--- src/rtl/calc_pkg.sv ---
// calc_pkg: calculator FSM state encodings shared by the entry, display and ALU blocks.
package calc_pkg;
  localparam int STATE_W = 3;
  localparam logic [STATE_W-1:0] S_IDLE = 3'd0;
  localparam logic [STATE_W-1:0] S_NUM1 = 3'd1;
  localparam logic [STATE_W-1:0] S_OPER = 3'd2;
  localparam logic [STATE_W-1:0] S_NUM2 = 3'd3;
  localparam logic [STATE_W-1:0] S_CALC = 3'd4;
  localparam logic [STATE_W-1:0] S_SHOW = 3'd5;
  localparam logic [STATE_W-1:0] S_ERR  = 3'd6;
endpackage

--- src/rtl/btn_edge.sv ---
// btn_edge: synchronises an active-low button and emits one pulse per press.
module btn_edge (
  input  logic clock,
  input  logic reset,
  input  logic btn_n,
  output logic evt
);
  logic [2:0] sync;
  // two synchroniser flops plus one history flop; idle level is high
  always_ff @(posedge clock or posedge reset)
    if (reset) sync <= '1;
    else sync <= {sync[1:0], btn_n};
  assign evt = sync[2] & ~sync[1];
endmodule

--- src/rtl/operand_sequencer.sv ---
// operand_sequencer: operand/operator entry FSM with ALU handshake, timeout and display drive.
module operand_sequencer
  import calc_pkg::*;
#(
  parameter int WIDTH     = 4,
  parameter int OP_BITS   = 2,
  parameter int RES_WIDTH = 2 * WIDTH,
  parameter int TIMEOUT   = 15
) (
  input  logic                 clock,
  input  logic                 reset,
  input  logic                 push_n,
  input  logic                 back_n,
  input  logic [WIDTH-1:0]     num,
  input  logic [OP_BITS-1:0]   op,
  input  logic                 mode,
  input  logic [RES_WIDTH-1:0] result,
  input  logic                 result_valid,
  output logic [WIDTH-1:0]     operand1,
  output logic [WIDTH-1:0]     operand2,
  output logic [OP_BITS:0]     md_operator,
  output logic                 start,
  output logic [STATE_W-1:0]   state,
  output logic                 show_res,
  output logic                 error,
  output logic [RES_WIDTH-1:0] bin
);
  localparam int TW = $clog2(TIMEOUT + 1);
  localparam logic [TW-1:0] T_LAST = TW'(TIMEOUT - 1);
  logic push_evt, back_evt;
  logic [STATE_W-1:0] nxt;
  logic [TW-1:0] timer, timer_d;
  logic [RES_WIDTH-1:0] res_q, res_d, bin_d;
  logic [WIDTH-1:0] op1_d, op2_d;
  logic [OP_BITS:0] md_d;
  btn_edge u_push (.clock(clock), .reset(reset), .btn_n(push_n), .evt(push_evt));
  btn_edge u_back (.clock(clock), .reset(reset), .btn_n(back_n), .evt(back_evt));
  // registered outputs are loaded from values computed for the state being entered
  always_comb begin
    nxt = S_IDLE;
    case (state)
      S_IDLE:        nxt = push_evt ? S_NUM1 : S_IDLE;
      S_NUM1:        nxt = back_evt ? S_IDLE : push_evt ? S_OPER : S_NUM1;
      S_OPER:        nxt = back_evt ? S_NUM1 : push_evt ? S_NUM2 : S_OPER;
      S_NUM2:        nxt = back_evt ? S_OPER : push_evt ? S_CALC : S_NUM2;
      S_CALC:        nxt = result_valid ? S_SHOW : (timer == T_LAST) ? S_ERR : S_CALC;
      S_SHOW, S_ERR: nxt = back_evt ? S_NUM2 : push_evt ? S_IDLE : state;
      default:       nxt = S_IDLE;
    endcase
    op1_d   = (nxt == S_IDLE) ? '0 : (nxt == S_NUM1) ? num : operand1;
    op2_d   = (nxt == S_IDLE) ? '0 : (nxt == S_NUM2) ? num : operand2;
    md_d    = (nxt == S_IDLE) ? '0 : (nxt == S_OPER) ? {mode, op} : md_operator;
    res_d   = (nxt == S_IDLE) ? '0 : (state == S_CALC && result_valid) ? result : res_q;
    timer_d = (state == S_CALC && nxt == S_CALC) ? timer + 1'b1 : '0;
    bin_d   = '0;
    case (nxt)
      S_NUM1:         bin_d = RES_WIDTH'(op1_d);
      S_OPER:         bin_d = RES_WIDTH'(md_d);
      S_NUM2, S_CALC: bin_d = RES_WIDTH'(op2_d);
      S_SHOW:         bin_d = res_d;
      S_ERR:          bin_d = '1;
      default:        bin_d = '0;
    endcase
  end
  always_ff @(posedge clock or posedge reset)
    if (reset) begin
      state       <= S_IDLE;
      operand1    <= '0;
      operand2    <= '0;
      md_operator <= '0;
      start       <= 1'b0;
      show_res    <= 1'b0;
      error       <= 1'b0;
      bin         <= '0;
      res_q       <= '0;
      timer       <= '0;
    end else begin
      state       <= nxt;
      operand1    <= op1_d;
      operand2    <= op2_d;
      md_operator <= md_d;
      start       <= (state == S_NUM2) && (nxt == S_CALC);
      show_res    <= nxt == S_SHOW;
      error       <= nxt == S_ERR;
      bin         <= bin_d;
      res_q       <= res_d;
      timer       <= timer_d;
    end
endmodule

--- config.mk ---
export PLATFORM = asap7
export DESIGN_NAME = operand_sequencer
export DESIGN_NICKNAME = d
export VERILOG_FILES = /design/src/rtl/calc_pkg.sv /design/src/rtl/btn_edge.sv /design/src/rtl/operand_sequencer.sv
export SDC_FILE = /design/constraint.sdc
export NUM_CORES = 1
export LEC_CHECK = 0
export BUFFER_PORTS_ARGS = -buffer_cell BUFx3_ASAP7_75t_R
export CORE_MARGIN = 3
export CORE_UTILIZATION = 40
export CORNER = TC
export CTS_BUF_LIST = BUFx8_ASAP7_75t_R
export CTS_CLUSTER_SIZE = 40
export DETAILED_ROUTE_END_ITERATION = 6
export GPL_ROUTABILITY_DRIVEN = 0
export HOLD_SLACK_MARGIN = 5.0
export PLACE_DENSITY = 0.59
export SLEW_MARGIN = 30
export SYNTH_ARGS = -nofsm -noshare
export SYNTH_HDL_FRONTEND = slang
export SYNTH_SLANG_ARGS = --single-unit
export TNS_END_PERCENT = 5
--- constraint.sdc ---
# times in ps, capacitances in fF
create_clock -name clock -period 887 [get_ports clock]
set_input_delay 133.05 -clock clock [delete_from_list [all_inputs] [get_ports clock]]
set_output_delay 133.05 -clock clock [all_outputs]
set_load 0.5 [all_outputs]
--- asap7_excerpts/config.mk ---
# Excerpt of asap7/config.mk
# The design's config.mk overrides what is set with ?=.
export DONT_USE_CELLS          = *x1p*_ASAP7* *xp*_ASAP7*
export DONT_USE_CELLS          += SDF* ICG*
export MIN_ROUTING_LAYER       ?= M2
export MIN_CLK_ROUTING_LAYER   ?= M4
export MAX_ROUTING_LAYER       ?= M7
--- asap7_excerpts/tech.lef ---
# Excerpt of asap7/lef/asap7_tech_1x_201209.lef
LAYER M1
  TYPE ROUTING ;
  DIRECTION VERTICAL ;
  PITCH 0.036 ;
  WIDTH 0.018 ;
END M1
LAYER M2
  TYPE ROUTING ;
  DIRECTION HORIZONTAL ;
  WIDTH 0.018 ;
  PITCH 0.045 0.036 ;
END M2
LAYER M3
  TYPE ROUTING ;
  DIRECTION VERTICAL ;
  PITCH 0.036 ;
  WIDTH 0.018 ;
END M3
LAYER M4
  TYPE ROUTING ;
  DIRECTION HORIZONTAL ;
  PITCH 0.048 ;
  WIDTH 0.024 ;
END M4
LAYER M5
  TYPE ROUTING ;
  DIRECTION VERTICAL ;
  PITCH 0.048 ;
  WIDTH 0.024 ;
END M5
LAYER M6
  TYPE ROUTING ;
  DIRECTION HORIZONTAL ;
  PITCH 0.064 ;
  WIDTH 0.032 ;
END M6
LAYER M7
  TYPE ROUTING ;
  DIRECTION VERTICAL ;
  PITCH 0.064 ;
  WIDTH 0.032 ;
  TYPE ROUTING ;
  DIRECTION VERTICAL ;
END M7
# Excerpt of asap7/lef/asap7sc7p5t_28_R_1x_220121a.lef
SITE asap7sc7p5t
  CLASS CORE ;
  SIZE 0.054 BY 0.270 ;
END asap7sc7p5t
--- asap7_excerpts/setRC.tcl ---
# Excerpt of asap7/setRC.tcl
# kohm/um and fF/um, for estimates until the routed wires are extracted.
set_layer_rc -layer M2 -resistance 4.62311E-02 -capacitance 1.84542E-01
set_layer_rc -layer M3 -resistance 3.63251E-02 -capacitance 1.53955E-01
set_layer_rc -layer M4 -resistance 2.03083E-02 -capacitance 1.89434E-01
set_layer_rc -layer M5 -resistance 1.93005E-02 -capacitance 1.71593E-01
set_layer_rc -layer M6 -resistance 1.18619E-02 -capacitance 1.76146E-01
set_layer_rc -layer M7 -resistance 1.25311E-02 -capacitance 1.47030E-01
set_wire_rc -signal -resistance 3.23151E-02 -capacitance 1.73323E-01
set_wire_rc -clock -resistance 5.13971E-02 -capacitance 1.44549E-01
--- asap7_excerpts/cells.lib ---
/* An excerpt, not the whole library; the values are those that the flow read. Cells: for some kinds
   of gate, the type with the most instances after synthesis (run 1). Some cells of the worst setup
   path after layout (run 1) are included. Some of that path's arcs have their delay table, in full.
   Units and nominal conditions, the same in each file, are given once. Other cells, attributes and
   tables are omitted. */
/* asap7/lib/NLDM/asap7sc7p5t_AO_RVT_TT_nldm_211120.lib.gz */
library (asap7sc7p5t_AO_RVT_TT_nldm_211120) {
  delay_model : table_lookup;
  capacitive_load_unit (1,ff);
  leakage_power_unit : "1pW";
  time_unit : "1ps";
  voltage_unit : "1V";
  nom_temperature : 25;
  nom_voltage : 0.7;
  operating_conditions (PVT_0P7V_25C) {
    process : 1;
    temperature : 25;
    voltage : 0.7;
  }
  cell (AO21x1_ASAP7_75t_R) {
    area : 0.08748;
    leakage_power () {
      value : 121.333;
    }
    pin (Y) {
      direction : output;
      function : "(A1 * A2) + (B)";
    }
    pin (A1) {
      direction : input;
      capacitance : 0.556025;
      rise_capacitance : 0.556025;
      fall_capacitance : 0.547479;
    }
    pin (A2) {
      direction : input;
      capacitance : 0.57002;
      rise_capacitance : 0.57002;
      fall_capacitance : 0.56961;
    }
    pin (B) {
      direction : input;
      capacitance : 0.570737;
      rise_capacitance : 0.56451;
      fall_capacitance : 0.570737;
    }
  }
}
/* asap7/lib/NLDM/asap7sc7p5t_INVBUF_RVT_TT_nldm_220122.lib.gz */
library (asap7sc7p5t_INVBUF_RVT_TT_nldm_211120) {
  lu_table_template (delay_template_7x7_x1) {
    variable_1 : input_net_transition;
    variable_2 : total_output_net_capacitance;
  }
  cell (INVx1_ASAP7_75t_R) {
    area : 0.04374;
    leakage_power () {
      value : 51.1588;
    }
    pin (Y) {
      direction : output;
      function : "!A";
    }
    pin (A) {
      direction : input;
      capacitance : 0.619928;
      rise_capacitance : 0.619928;
      fall_capacitance : 0.619647;
    }
  }
  cell (INVx4_ASAP7_75t_R) {
    area : 0.08748;
    pin (Y) {
      direction : output;
      function : "!A";
      timing () {
        related_pin : "A";
        timing_sense : negative_unate;
        timing_type : combinational;
        cell_rise (delay_template_7x7_x1) {
          index_1 ("5, 10, 20, 40, 80, 160, 320");
          index_2 ("2.88, 5.76, 11.52, 23.04, 46.08, 92.16, 184.32");
          values ( \
            "6.55403, 9.49216, 15.3197, 26.7619, 49.6712, 95.5237, 187.193", \
            "8.37148, 11.3026, 17.0486, 28.6026, 51.5135, 97.305, 188.964", \
            "11.1416, 14.9496, 20.9625, 32.5006, 55.386, 101.008, 192.745", \
            "14.9641, 20.2065, 28.0286, 40.0879, 62.8896, 108.81, 200.505", \
            "20.1329, 27.3178, 38.2356, 54.0581, 77.8081, 123.72, 214.89", \
            "27.1464, 37.1948, 52.3909, 74.2495, 105.985, 154.366, 245.071", \
            "36.9191, 50.6586, 71.3231, 102.13, 146.419, 210.227, 306.471" \
          );
        }
      }
    }
    pin (A) {
      direction : input;
      capacitance : 2.33645;
      rise_capacitance : 2.3361;
      fall_capacitance : 2.33645;
    }
  }
}
/* asap7/lib/NLDM/asap7sc7p5t_OA_RVT_TT_nldm_211120.lib.gz */
library (asap7sc7p5t_OA_RVT_TT_nldm_211120) {
  cell (OA211x2_ASAP7_75t_R) {
    area : 0.11664;
    leakage_power () {
      value : 158.446;
    }
    pin (Y) {
      direction : output;
      function : "(A1 * B * C) + (A2 * B * C)";
    }
    pin (A1) {
      direction : input;
      capacitance : 0.488092;
      rise_capacitance : 0.483123;
      fall_capacitance : 0.488092;
    }
    pin (A2) {
      direction : input;
      capacitance : 0.516908;
      rise_capacitance : 0.516651;
      fall_capacitance : 0.516908;
    }
    pin (B) {
      direction : input;
      capacitance : 0.393812;
      rise_capacitance : 0.393812;
      fall_capacitance : 0.387549;
    }
    pin (C) {
      direction : input;
      capacitance : 0.404454;
      rise_capacitance : 0.404454;
      fall_capacitance : 0.395856;
    }
  }
}
/* asap7/lib/NLDM/asap7sc7p5t_SEQ_RVT_TT_nldm_220123.lib */
library (asap7sc7p5t_SEQ_RVT_TT_nldm_220123) {
  cell (DFFASRHQNx1_ASAP7_75t_R) {
    area : 0.37908;
    leakage_power () {
      value : 288.555;
    }
    pin (QN) {
      direction : output;
      function : "IQN";
    }
    pin (CLK) {
      direction : input;
      capacitance : 0.462899;
      rise_capacitance : 0.462899;
      fall_capacitance : 0.461096;
    }
    pin (D) {
      direction : input;
      capacitance : 0.561679;
      rise_capacitance : 0.561679;
      fall_capacitance : 0.558755;
    }
    pin (RESETN) {
      direction : input;
      capacitance : 0.73979;
      rise_capacitance : 0.73979;
      fall_capacitance : 0.737324;
    }
    pin (SETN) {
      direction : input;
      capacitance : 1.07945;
      rise_capacitance : 1.07724;
      fall_capacitance : 1.07945;
    }
    ff (IQN,IQNN) {
      clear : "!SETN";
      clocked_on : "CLK";
      next_state : "!D";
      preset : "!RESETN";
    }
  }
}
/* asap7/lib/NLDM/asap7sc7p5t_SIMPLE_RVT_TT_nldm_211120.lib.gz */
library (asap7sc7p5t_SIMPLE_RVT_TT_nldm_211120) {
  lu_table_template (delay_template_7x7_x1) {
    variable_1 : input_net_transition;
    variable_2 : total_output_net_capacitance;
  }
  cell (AND2x2_ASAP7_75t_R) {
    area : 0.08748;
    leakage_power () {
      value : 149.786;
    }
    pin (Y) {
      direction : output;
      function : "(A * B)";
    }
    pin (A) {
      direction : input;
      capacitance : 0.483326;
      rise_capacitance : 0.483326;
      fall_capacitance : 0.470103;
    }
    pin (B) {
      direction : input;
      capacitance : 0.526322;
      rise_capacitance : 0.526025;
      fall_capacitance : 0.526322;
    }
  }
  cell (AND2x4_ASAP7_75t_R) {
    area : 0.1458;
    pin (Y) {
      direction : output;
      function : "(A * B)";
      timing () {
        related_pin : "A";
        timing_sense : positive_unate;
        timing_type : combinational;
        cell_rise (delay_template_7x7_x1) {
          index_1 ("5, 10, 20, 40, 80, 160, 320");
          index_2 ("2.88, 5.76, 11.52, 23.04, 46.08, 92.16, 184.32");
          values ( \
            "19.0612, 22.6542, 28.9304, 40.6716, 63.6538, 109.417, 200.8", \
            "20.2724, 23.8726, 30.1487, 41.8927, 64.878, 110.643, 202.022", \
            "22.5396, 26.1256, 32.4097, 44.1391, 67.1405, 112.907, 204.301", \
            "26.273, 29.9718, 36.3177, 48.1194, 71.1089, 116.886, 208.277", \
            "31.665, 35.4162, 41.8738, 53.7463, 76.8391, 122.658, 214.038", \
            "38.6182, 42.5711, 49.1244, 61.0611, 84.1754, 130.051, 221.479", \
            "46.8145, 51.3175, 58.1723, 70.2715, 93.3715, 139.166, 231.21" \
          );
        }
      }
    }
    pin (A) {
      direction : input;
      capacitance : 1.02282;
      rise_capacitance : 1.02282;
      fall_capacitance : 1.00014;
    }
    pin (B) {
      direction : input;
      capacitance : 0.986417;
      rise_capacitance : 0.98545;
      fall_capacitance : 0.986417;
    }
  }
}
# Cells and area after synthesis (run 1), for the excerpt's cell types

Cells by type:

| cell             | count | area (sq um) |
|---|---|---|
| DFFASRHQNx1      | 43    | 16.300 |
| INVx1            | 30    | 1.312 |
| AO21x1           | 17    | 1.487 |
| AND2x2           | 13    | 1.137 |
| OA211x2          | 11    | 1.283 |
| AND2x4           | 2     | 0.292 |
| INVx4            | 1     | 0.087 |
| other types (31) | 87    | 9.331 |
| all cells        | 204   | 31.230 |

# Worst setup path after layout (run 1), arc by arc

With extracted wires. A load is pins plus wire; the timer also models wire resistance, so a delay can differ from the table's value at that load.

Kind: register -> register
Clock arrival at the launching flip-flop: 47.1 ps

Arcs:

| cell        | arc       | edges        | input wire delay (ps) | input transition (ps) | output load (fF) | arc delay (ps) |
|---|---|---|---|---|---|---|
| DFFASRHQNx1 | CLK -> QN | rise -> rise | 0.0                   | 15.7                  | 10.11            | 100.0 |
| AND2x4      | A -> Y    | rise -> rise | 1.6                   | 105.0                 | 1.26             | 31.7 |
| AND3x2      | C -> Y    | rise -> rise | 0.1                   | 10.3                  | 10.47            | 49.8 |
| AOI221x1    | C -> Y    | rise -> fall | 0.5                   | 56.7                  | 4.78             | 48.1 |
| AND2x4      | A -> Y    | fall -> fall | 0.5                   | 73.2                  | 9.56             | 46.0 |
| INVx4       | A -> Y    | fall -> rise | 0.8                   | 23.8                  | 6.57             | 16.5 |
| OR3x1       | B -> Y    | rise -> rise | 0.8                   | 20.9                  | 7.65             | 46.0 |
| AND3x1      | A -> Y    | rise -> rise | 1.1                   | 73.7                  | 0.84             | 37.1 |

Arrival time: 427.8 ps
Required time: 917.3 ps
Setup slack: 489.4 ps

==> results of run 1 <==
## Yosys cell counts, types with 2 or more instances
| master | count | area share (%) |
|---|---|---|
| BUFx3 | 2 | 0.56 |
| AND4x1 | 2 | 0.65 |
| XOR2x2 | 2 | 1.0 |
| OR2x2 | 5 | 1.4 |
| AO22x1 | 4 | 1.7 |
| DFFASRHQNx1 | 43 | 52 |
| BUFx6f | 3 | 1.4 |
| OR3x1 | 11 | 3.1 |
| OA211x2 | 11 | 4.1 |
| OR4x1 | 2 | 0.65 |
| AND2x2 | 13 | 3.6 |
| NOR2x1 | 5 | 1.4 |
| NAND2x1 | 5 | 1.4 |
| INVx2 | 4 | 0.75 |
| OA21x2 | 7 | 2.3 |
| AO21x1 | 17 | 4.8 |
| AO21x2 | 4 | 1.3 |
| AND3x1 | 11 | 3.1 |
| INVx1 | 30 | 4.2 |
| AO31x2 | 3 | 2.2 |
| AOI21x1 | 2 | 0.75 |
| AND2x4 | 2 | 0.93 |
## critical path, cell delays in order (launching register included)
cell and delay (ps):
DFFASRHQNx1 100, AND2x4 32, AND3x2 50, AOI221x1 48
AND2x4 46, INVx4 17, OR3x1 46, AND3x1 37
## stage by stage
| step | worst slack (ps) | utilization [%] |
|---|---|---|
| 6_report | 489 | 52.9 |
| 5_1_grt | 474 | 52.9 |
| 4_1_cts | 494 | 52.9 |
| 3_5_place_dp | 471 | 51.5 |
| 3_3_place_gp | 476 | 51.5 |
| 2_1_floorplan | 533 | - |
## power by group through the flow
stage	Combinational (mW)	Sequential, mW	Clock (mW)
after floorplan	0.0881	0.0659	0
after global placement	0.104	0.0686	0
after detailed placement	0.104	0.0685	0
after CTS	0.104	0.0677	0.0400
after global routing	0.110	0.0684	0.0416
final	0.103	0.0677	0.0392
## how the worst max path moves through the flow
stage | startpoint | end | slack [ps]
CTS | state[0] | res_q[2] | 494
floorplan | result_valid | bin[4] | 533
finish | state[0] | res_q[1] | 489
detailed placement | result_valid | res_q[2] | 471
global route | state[0] | res_q[2] | 474
global placement | result_valid | res_q[2] | 476
## area by class of cell
type / count / share of cell area [%]
timing repair buffer: 44 / 9.87
sequential: 43 / 41.8
multi-input combinational: 116 / 31.5
tie: 43 / 4.82
inverter: 37 / 4.67
clock inverter: 3 / 0.486
clock buffer: 5 / 2.24
tap: 62 / 4.64
## routing by layer
metal  part of all wire [%]  wire length [µm]
M2                       42               276
M3                       43               280
M4                      9.7                63
M5                      4.5                29
M6                        0                 0
M7                        0                 0
## logic make-up after synthesis
logic type | after synthesis
simple gates | 59
compound gates | 54
buf+inv | 44
flops | 43
xor+xnor | 2
fa+ha+maj | 1
other cells | 1
## state kept, by name, indices dropped and copies added, names as in the netlist, 4 cells and up
signal,cells
bin,8
timer,4
res_q,8
operand2,4
operand1,4
==> impl_metrics.toml, run 1 <==
[status]
status = "finished, final reports clean"

[sta]
setup_viol = 0
rsz0062_at_grt = "false"
holdWs_ps = 46.7
hold_viol_final = 0
slew_violations = 0
fmax_mhz = 2520
worstMarginPinSlew_ps = 195
slew_headroom_pct = 39.0
period_needed_ps = 398
post-route-period-util_pct = 44.8
fin_tns_setup_ps = 0
skew_ps = 2.92

[die]
die_width_um = 14.8
die_h_um = 14.8
core_um2 = 73.7
io_pins = 45
initial_core_util_pct = 42.4
dieArea_um2 = 220
placementRows = 31

[grt]
grt_pass1_vias = 1888
grt_overflow = 0
grt_most_used_layer = "M2"
grt_pass1_wl_mm = 1.02
gr-usage-all-layers_pct = 3.59
grt_use_m4_pct = 2.18
grt_util_m2_pct = 8.07
grt_max_degree = 44
grt_use_m3_pct = 6.17

[power]
netSwitchingFraction_pct = 37.7
cellInternalPower_mw = 0.130
power.share.clock_pct = 18.7
total_power_mw = 0.210
pwr-share-seq_pct = 32.3
switchingPower_mw = 0.0791
combPwrFrac_pct = 49.0
p_leak_nw = 28.6
peakVddDrop_mv = 1.36
power.density_mw_per_mm2 = 5370

[placed_design]
place_area_um2 = 37.9
port_buffers = 44
dp_hpwl_um = 521
place_inst = 345

[clock_network]
clk_pin_slew_worst_paths_ps = 17
cts_tree = "built"
ctsResizeCount = 0
root_buffer = "BUFx8"
max-clock-path-buffers = 2
cts_hold_buf = 0
clock_latency_ps = 49
clock_sinks = 43
htreeDepth = 2
cts_setup_buffers = 0
numCtsBuffers = 5

[finish]
final_nets = 310
layout_common_cells = "44 x BUFx3, 43 x DFFASRHQNx1, 43 x TIEHIx1"
area_growth_pct = 24.9
final_common_cell = "BUFx3"
stdcell_count = 353
multi_input_area_um2 = 12.3
stdcell_area_um2 = 39.0
drive_above_1_share_pct = 38.1
fill_cells = 422
diodes = 0
regArea_um2 = 16.3

[hold_path]
min_to = "u_push.sync[1]"
hold_class = "register to register"
hold_path_depth = 1
min_from = "u_push.sync[0]"

[detailed_routing]
drt_first_pass_iters = 4
route.detailed.drc = 0
post_drt_wl_per_cell_um = 1.84
vias_per_cell = 5.78
drtIter0Drc = 43
detail-route-antenna-nets = 0
drt-total-wl_um = 650
vias = 2041

[yosys]
synth-seq-area-share_pct = 52.2
synth_warnings = 1
ys_async_sr_fraction_pct = 100
synth-simple-area-share_pct = 17.3
synth_compound_area_share_pct = 20.5
synthFlopType = "DFFASRHQNx1"
synth_fa_ha_area_share_pct = 0.420
ys_ff_latch = 43
syn-cell-area_um2 = 31.2
synth_cells = 204
synth-xor-area-share_pct = 1.03
syn_avg_cell_area_um2 = 0.153
synthDistinctLibCells = 38
synth_comb_area_leader = "compound AO/OA/AOI/OAI gates"

[worst_setup_path]
r2r_end = "res_q[1]"
reg2reg_slack_ps = 489
worstPathRequired_ps = 917
crit_arrival_ps = 428
crit_type = "register to register"
crit_fanout = 12
rr_worst_depth = 7
timing.rr.start = "state[0]"
cp-start-kind = "register"
cp-end-kind = "register"

[flow_run]
max_cap_viol_count = 0
No activity file was read; power rests on OpenSTA's default activity.
==> inputs of run 2 (changes only) <==
--- a/config.mk
+++ b/config.mk
@@ -5,6 +5,7 @@
 export SDC_FILE = /design/constraint.sdc
 export NUM_CORES = 1
 export LEC_CHECK = 0
+export ABC_AREA = 1
 export BUFFER_PORTS_ARGS = -buffer_cell BUFx3_ASAP7_75t_R
 export CORE_MARGIN = 3
 export CORE_UTILIZATION = 40
@@ -14,7 +15,7 @@
 export DETAILED_ROUTE_END_ITERATION = 6
 export GPL_ROUTABILITY_DRIVEN = 0
 export HOLD_SLACK_MARGIN = 5.0
-export PLACE_DENSITY = 0.59
+export PLACE_DENSITY = 0.58
 export SLEW_MARGIN = 30
 export SYNTH_ARGS = -nofsm -noshare
 export SYNTH_HDL_FRONTEND = slang
==> constraint.sdc (replaced) <==
# times in ps, capacitances in fF
create_clock -name clock -period 389 [get_ports clock]
set_input_delay 58.35 -clock clock [delete_from_list [all_inputs] [get_ports clock]]
set_output_delay 58.35 -clock clock [all_outputs]
set_load 0.5 [all_outputs]
==> run 2 against run 1 <==
Effect of this change:
- power rose to 2.8 times the previous value
- register-to-register slack got worse by 470 ps
- wire length rose by 10%
- flip-flop and latch count did not move
- critical endpoint is now operand1[3]
==> impl_metrics.toml, run 2 <==
[status]
status = "finished, final reports clean"

[grt]
grt_pass1_wl_mm = 1.12
grt_most_used_layer = "M2"
grt_use_m4_pct = 2.46
grt_util_m2_pct = 7.57
grt_overflow = 0
grt_pass1_vias = 2143
grt_max_degree = 44
grt_use_m3_pct = 6.47
gr-usage-all-layers_pct = 3.62

[detailed_routing]
wirelength_m2_um = 278
vias_per_cell = 5.43
drt_first_pass_iters = 2
drt-total-wl_um = 716
vias = 2286
wl_m3_um = 322
route.detailed.drc = 0
wl_m4_um = 81
drtIter0Drc = 40
post_drt_wl_per_cell_um = 1.70
detail-route-antenna-nets = 0

[worst_setup_path]
worstPathRequired_ps = 421
cp-end-kind = "register"
crit_type = "register to register"
crit_arrival_ps = 401
cp-start-kind = "register"
crit_fanout = 12

[yosys]
ys_async_sr_fraction_pct = 100
synthFlopType = "DFFASRHQNx1"
syn-cell-area_um2 = 36.2
synth-seq-area-share_pct = 45.0
synth_top_area_cell = "DFFASRHQNx1"
synth_area_leaders = "DFFASRHQNx1 45%, NAND2x1 13%, NOR2x1 7.2%"
syn_avg_cell_area_um2 = 0.140
synthTopCellsByCount = "52 x NAND2x1, 43 x DFFASRHQNx1, 39 x INVx1"
netlist.area_leader.share_pct = 45.0
synth_warnings = 1
synth_cells = 259
ys_ff_latch = 43
yosysMostFrequentCell = "NAND2x1"
synthDistinctLibCells = 28

[sta]
post-route-period-util_pct = 94.9
hold_viol_final = 0
setup_viol = 0
fmax_mhz = 2710
holdWs_ps = 8.02
fin_tns_setup_ps = 0
rsz0062_at_grt = "false"
worstMarginPinSlew_ps = 98.9
slew_violations = 0
skew_ps = 2.78
period_needed_ps = 369
slew_headroom_pct = 69.1

[die]
core_um2 = 86.8
placementRows = 34
dieArea_um2 = 241
die_h_um = 15.5
die_width_um = 15.5
initial_core_util_pct = 41.7
io_pins = 45

[clock_network]
clock_latency_ps = 49
cts_hold_buf = 0
clk_pin_slew_worst_paths_ps = 18
ctsResizeCount = 0
numCtsBuffers = 5
cts_tree = "built"
cts_setup_buffers = 0
htreeDepth = 2
clock_sinks = 43
max-clock-path-buffers = 2
root_buffer = "BUFx8"

[finish]
area_growth_pct = 24.5
final_common_cell = "NAND2x1"
fill_cells = 499
final_nets = 372
layout_common_cells = "52 x NAND2x1, 49 x BUFx3, 43 x DFFASRHQNx1, 43 x TIEHIx1, 38 x INVx1"
drive_above_1_share_pct = 30.0
reg_top3 = "bin (8), res_q (8)"
diodes = 0

[placed_design]
dp_hpwl_um = 567
port_buffers = 44

[flow_run]
max_cap_viol_count = 0

[power]
cellInternalPower_mw = 0.322
p_leak_nw = 33.1
netSwitchingFraction_pct = 45.3
combPwrFrac_pct = 55.7
pwr-share-seq_pct = 27.5
switchingPower_mw = 0.266
peakVddDrop_mv = 3.92
power.density_mw_per_mm2 = 13000
power.share.clock_pct = 16.8

[hold_path]
hold_class = "input pin to register"
==> run 2: cell count changes after synthesis, moves of 10 or more <==
cell     before  now
OA211x2      11    0
NAND3x1       0   10
OR3x1        11    1
NAND2x1       5   52
AO21x1       17    6
NOR2x1        5   30
==> run 2: area by class of cell <==
type | instances | area, µm² | area share (%)
Timing Repair Buffer | 51 | 4.75 | 10.5
Multi-Input combinational cell | 162 | 16.7 | 37.1
Clock inverter | 3 | 0.292 | 0.647
Sequential cell | 43 | 16.3 | 36.2
Inverter | 46 | 2.29 | 5.08
Tap cell | 68 | 1.98 | 4.40
Tie cell | 43 | 1.88 | 4.17
Clock buffer | 5 | 0.875 | 1.94
==> run 2: stage by stage <==
| stage | utilization [%] | instance area, µm² | setup WS, ps | total power, mW | std cells |
|---|---|---|---|---|---|
| 2_1_floorplan | - | 38.1 | 51.2 | 0.437 | 301 |
| 3_3_place_gp | 50.1 | 43.4 | 22.8 | 0.496 | 411 |
| 3_5_place_dp | 50.1 | 43.4 | 22.2 | 0.497 | 411 |
| 4_1_cts | 51.4 | 44.6 | 20.5 | 0.597 | 419 |
| 5_1_grt | 52.0 | 45.1 | 7.17 | 0.617 | 421 |
| 6_report | 52.0 | 45.1 | 20.0 | 0.588 | 421 |
==> run 2: power groups by stage <==
stage / clock network (mW) / registers (mW) / logic [mW]
floorplan: 0 / 0.158 / 0.279
global placement: 0 / 0.165 / 0.332
detailed placement: 0 / 0.165 / 0.332
CTS: 0.101 / 0.162 / 0.333
global route: 0.104 / 0.163 / 0.350
finish: 0.0985 / 0.162 / 0.328
==> run 2: kinds of logic after synthesis <==
family	after synthesis	synth area share, %
buffers and inverters	53	8.74
DFF	43	45.0
AOI/OAI and AO/OA	35	10.4
xor gates and xnor gates	1	0.443
other	1	0.121
and+or+nand+nor	126	35.3
==> run 2: critical path, cell delays in order, from the launching register on <==
cell	delay, ps
DFFASRHQNx1	93
INVx4	27
NAND2x2	11
NAND2x1	20
INVx1	18
NAND2x1	16
NAND2x1	12
NOR2x1	26
NOR2x2	30
NAND2x1	17
BUFx3	33
AND2x2	27
OA21x2	21
==> run 2: layer usage <==
layer	vias up	part of all wire, %
M6	0	0
M2	1264	39
M1	918	-
M4	25	11
M7	-	0
M5	0	4.6
M3	79	45
==> run 2: path summary, 6_finish.rpt <==
path                                     start        endpoint  slack [ps]  cells past startpoint
worst min-delay path                    back_n  u_back.sync[0]           8                      1
max in group asynchronous                reset  u_push.sync[0]         301                      3
worst min register to register  u_push.sync[0]  u_push.sync[1]          46                      1
worst max-delay path                  state[1]     operand1[3]          20                     12
min in group asynchronous                reset          bin[5]          15                      2
worst max register to register        state[1]     operand1[3]          20                     12
==> inputs of run 3 (changes only) <==
--- a/config.mk
+++ b/config.mk
@@ -7,6 +7,7 @@
 export LEC_CHECK = 0
 export ABC_AREA = 1
 export BUFFER_PORTS_ARGS = -buffer_cell BUFx3_ASAP7_75t_R
+export CAP_MARGIN = 40
 export CORE_MARGIN = 3
 export CORE_UTILIZATION = 40
 export CORNER = TC
@@ -16,6 +17,7 @@
 export GPL_ROUTABILITY_DRIVEN = 0
 export HOLD_SLACK_MARGIN = 5.0
 export PLACE_DENSITY = 0.58
+export SETUP_SLACK_MARGIN = 40.0
 export SLEW_MARGIN = 30
 export SYNTH_ARGS = -nofsm -noshare
 export SYNTH_HDL_FRONTEND = slang
==> run 3 against run 2 <==
Effect of this change:
- worst hold slack improved by 0.051 ps
- register-to-register slack improved by 32 ps
- sequential power fell by 4%
- non-clock buffer count up 5
- flip-flop and latch count stayed put
- clock-buffer cell count is the same
- clock power about the same
- wire length increased by 0.84%
- clock skew shrank 0.12 ps
- power up 2.9%
- die area unchanged
- critical endpoint is now bin[2]
- largest power group unchanged
==> impl_metrics.toml, run 3 (synthesis results as in run 2) <==
[placed_design]
dp_hpwl_um = 567
port_buffers = 44
pre_cts_ws_ps = 22.2
place_area_um2 = 43.4
place_inst = 411

[clock_network]
cts_tree = "built"
clk_pin_slew_worst_paths_ps = 18
clock_latency_ps = 49
max-clock-path-buffers = 2
root_buffer = "BUFx8"
numCtsBuffers = 5
clock_sinks = 43
htreeDepth = 2
cts_hold_buf = 0

[worst_setup_path]
crit_chain = "BUFx6f > INVx6 > NAND2x2 > NAND2x1 > INVx1 > NAND2x1 > NAND2x1 > NOR2x2 > AND3x1 > BUFx3 > AOI21x1 > NAND2x1 > NAND2x1"
cpLargestDelayFamily = "simple AND/OR/NAND/NOR gates"
crit_arrival_ps = 382
critical_path_buf_inv_count = 4
max_stage_delay_ps = 61
cp-end-kind = "register"
path_common_cell = "NAND2x1"
cp_slowest_cell = "DFFASRHQNx1"
cp-start-kind = "register"
timing.rr.start = "state[0]"
crit_start = "state[0]"
worstPathRequired_ps = 434
crit_fanout = 8
crit_type = "register to register"

[finish]
fill_cells = 494
stdcell_count = 426
reg_top3 = "bin (8), res_q (8)"
diodes = 0
final_util_pct = 52.9
layout_common_cells = "52 x NAND2x1, 51 x BUFx3, 43 x DFFASRHQNx1, 43 x TIEHIx1, 38 x INVx1"
drive_above_1_share_pct = 31.8
area_growth_pct = 26.6
stdcell_area_um2 = 45.9
final_nets = 377
final_common_cell = "NAND2x1"

[sta]
fin_ws_ps = 51.6
rsz0062_at_grt = "true"
period_needed_ps = 337
slew_violations = 0
hold_viol_final = 0
post-route-period-util_pct = 86.7
setup_viol = 0
fin_tns_setup_ps = 0
fmax_mhz = 2960
worstMarginPinSlew_ps = 82.4
slew_headroom_pct = 74.3
skew_ps = 2.66
holdWs_ps = 8.07

[hold_path]
hold_class = "input pin to register"
min_from = "back_n"

[die]
dieArea_um2 = 241
die_width_um = 15.5
core_um2 = 86.8
initial_core_util_pct = 41.7
placementRows = 34
die_h_um = 15.5
io_pins = 45

[grt]
gr-usage-all-layers_pct = 3.64
grt_pass1_wl_mm = 1.13
grt_max_degree = 44
grt_overflow = 0
grt_pass1_vias = 2155

[detailed_routing]
detail-route-antenna-nets = 0
vias_per_cell = 5.42
post_drt_wl_per_cell_um = 1.69
drt_first_pass_iters = 2
drtIter0Drc = 39
vias = 2309
route.detailed.drc = 0
drt-total-wl_um = 722

[status]
status = "finished, final reports clean"

[flow_run]
max_cap_viol_count = 0

[power]
power.density_mw_per_mm2 = 13200
p_leak_nw = 34.4
peakVddDrop_mv = 3.55
total_power_mw = 0.605
==> run 3: worst paths after layout <==
check | endpoint | depth (start not counted) | slack [ps]
max reg2reg | bin[2] | 13 | 52
min in group asynchronous | bin[5] | 2 | 15
max | bin[2] | 13 | 52
min reg2reg | u_push.sync[1] | 1 | 46
min | u_back.sync[0] | 1 | 8
max in group asynchronous | u_push.sync[0] | 3 | 301
==> run 3: layout make-up <==
| cell class | instances | area [µm²] | area share, % |
|---|---|---|---|
| Inverter | 46 | 2.29 | 4.99 |
| Clock buffer | 5 | 0.875 | 1.91 |
| Timing Repair Buffer | 56 | 5.37 | 11.7 |
| Clock inverter | 3 | 0.292 | 0.636 |
| Multi-Input combinational cell | 162 | 16.9 | 36.8 |
| Sequential cell | 43 | 16.3 | 35.5 |
| Tap cell | 68 | 1.98 | 4.32 |
| Tie cell | 43 | 1.88 | 4.10 |
==> run 3: power by group <==
group	total, mW	internal [mW]	switching (mW)
registers	0.155	0.144	0.0111
logic	0.351	0.140	0.211
clock network	0.0983	0.0484	0.0499
total	0.605	0.333	0.272
==> run 3: metal layers <==
metal	GRT usage, %	vias up	routed length, µm
M3	6.51	77	330
M5	1.31	0	33
M4	2.46	25	80
M2	7.63	1279	277
M7	0	-	0
M1	-	928	-
M6	0	0	0
==> run 3: worst register-to-register path: cells and delay by family (launching register included) <==
family / cells / stage delay, ps
buf+inv: 4 / 94
simple gates: 8 / 159
compound gates: 1 / 20
flops: 1 / 61
==> run 3: repair_timing <==
item	CTS	global route
setup buffers	3	2
gates resized for setup	0	5
pin swaps	1	2
endpoints found under the setup margin	20	22
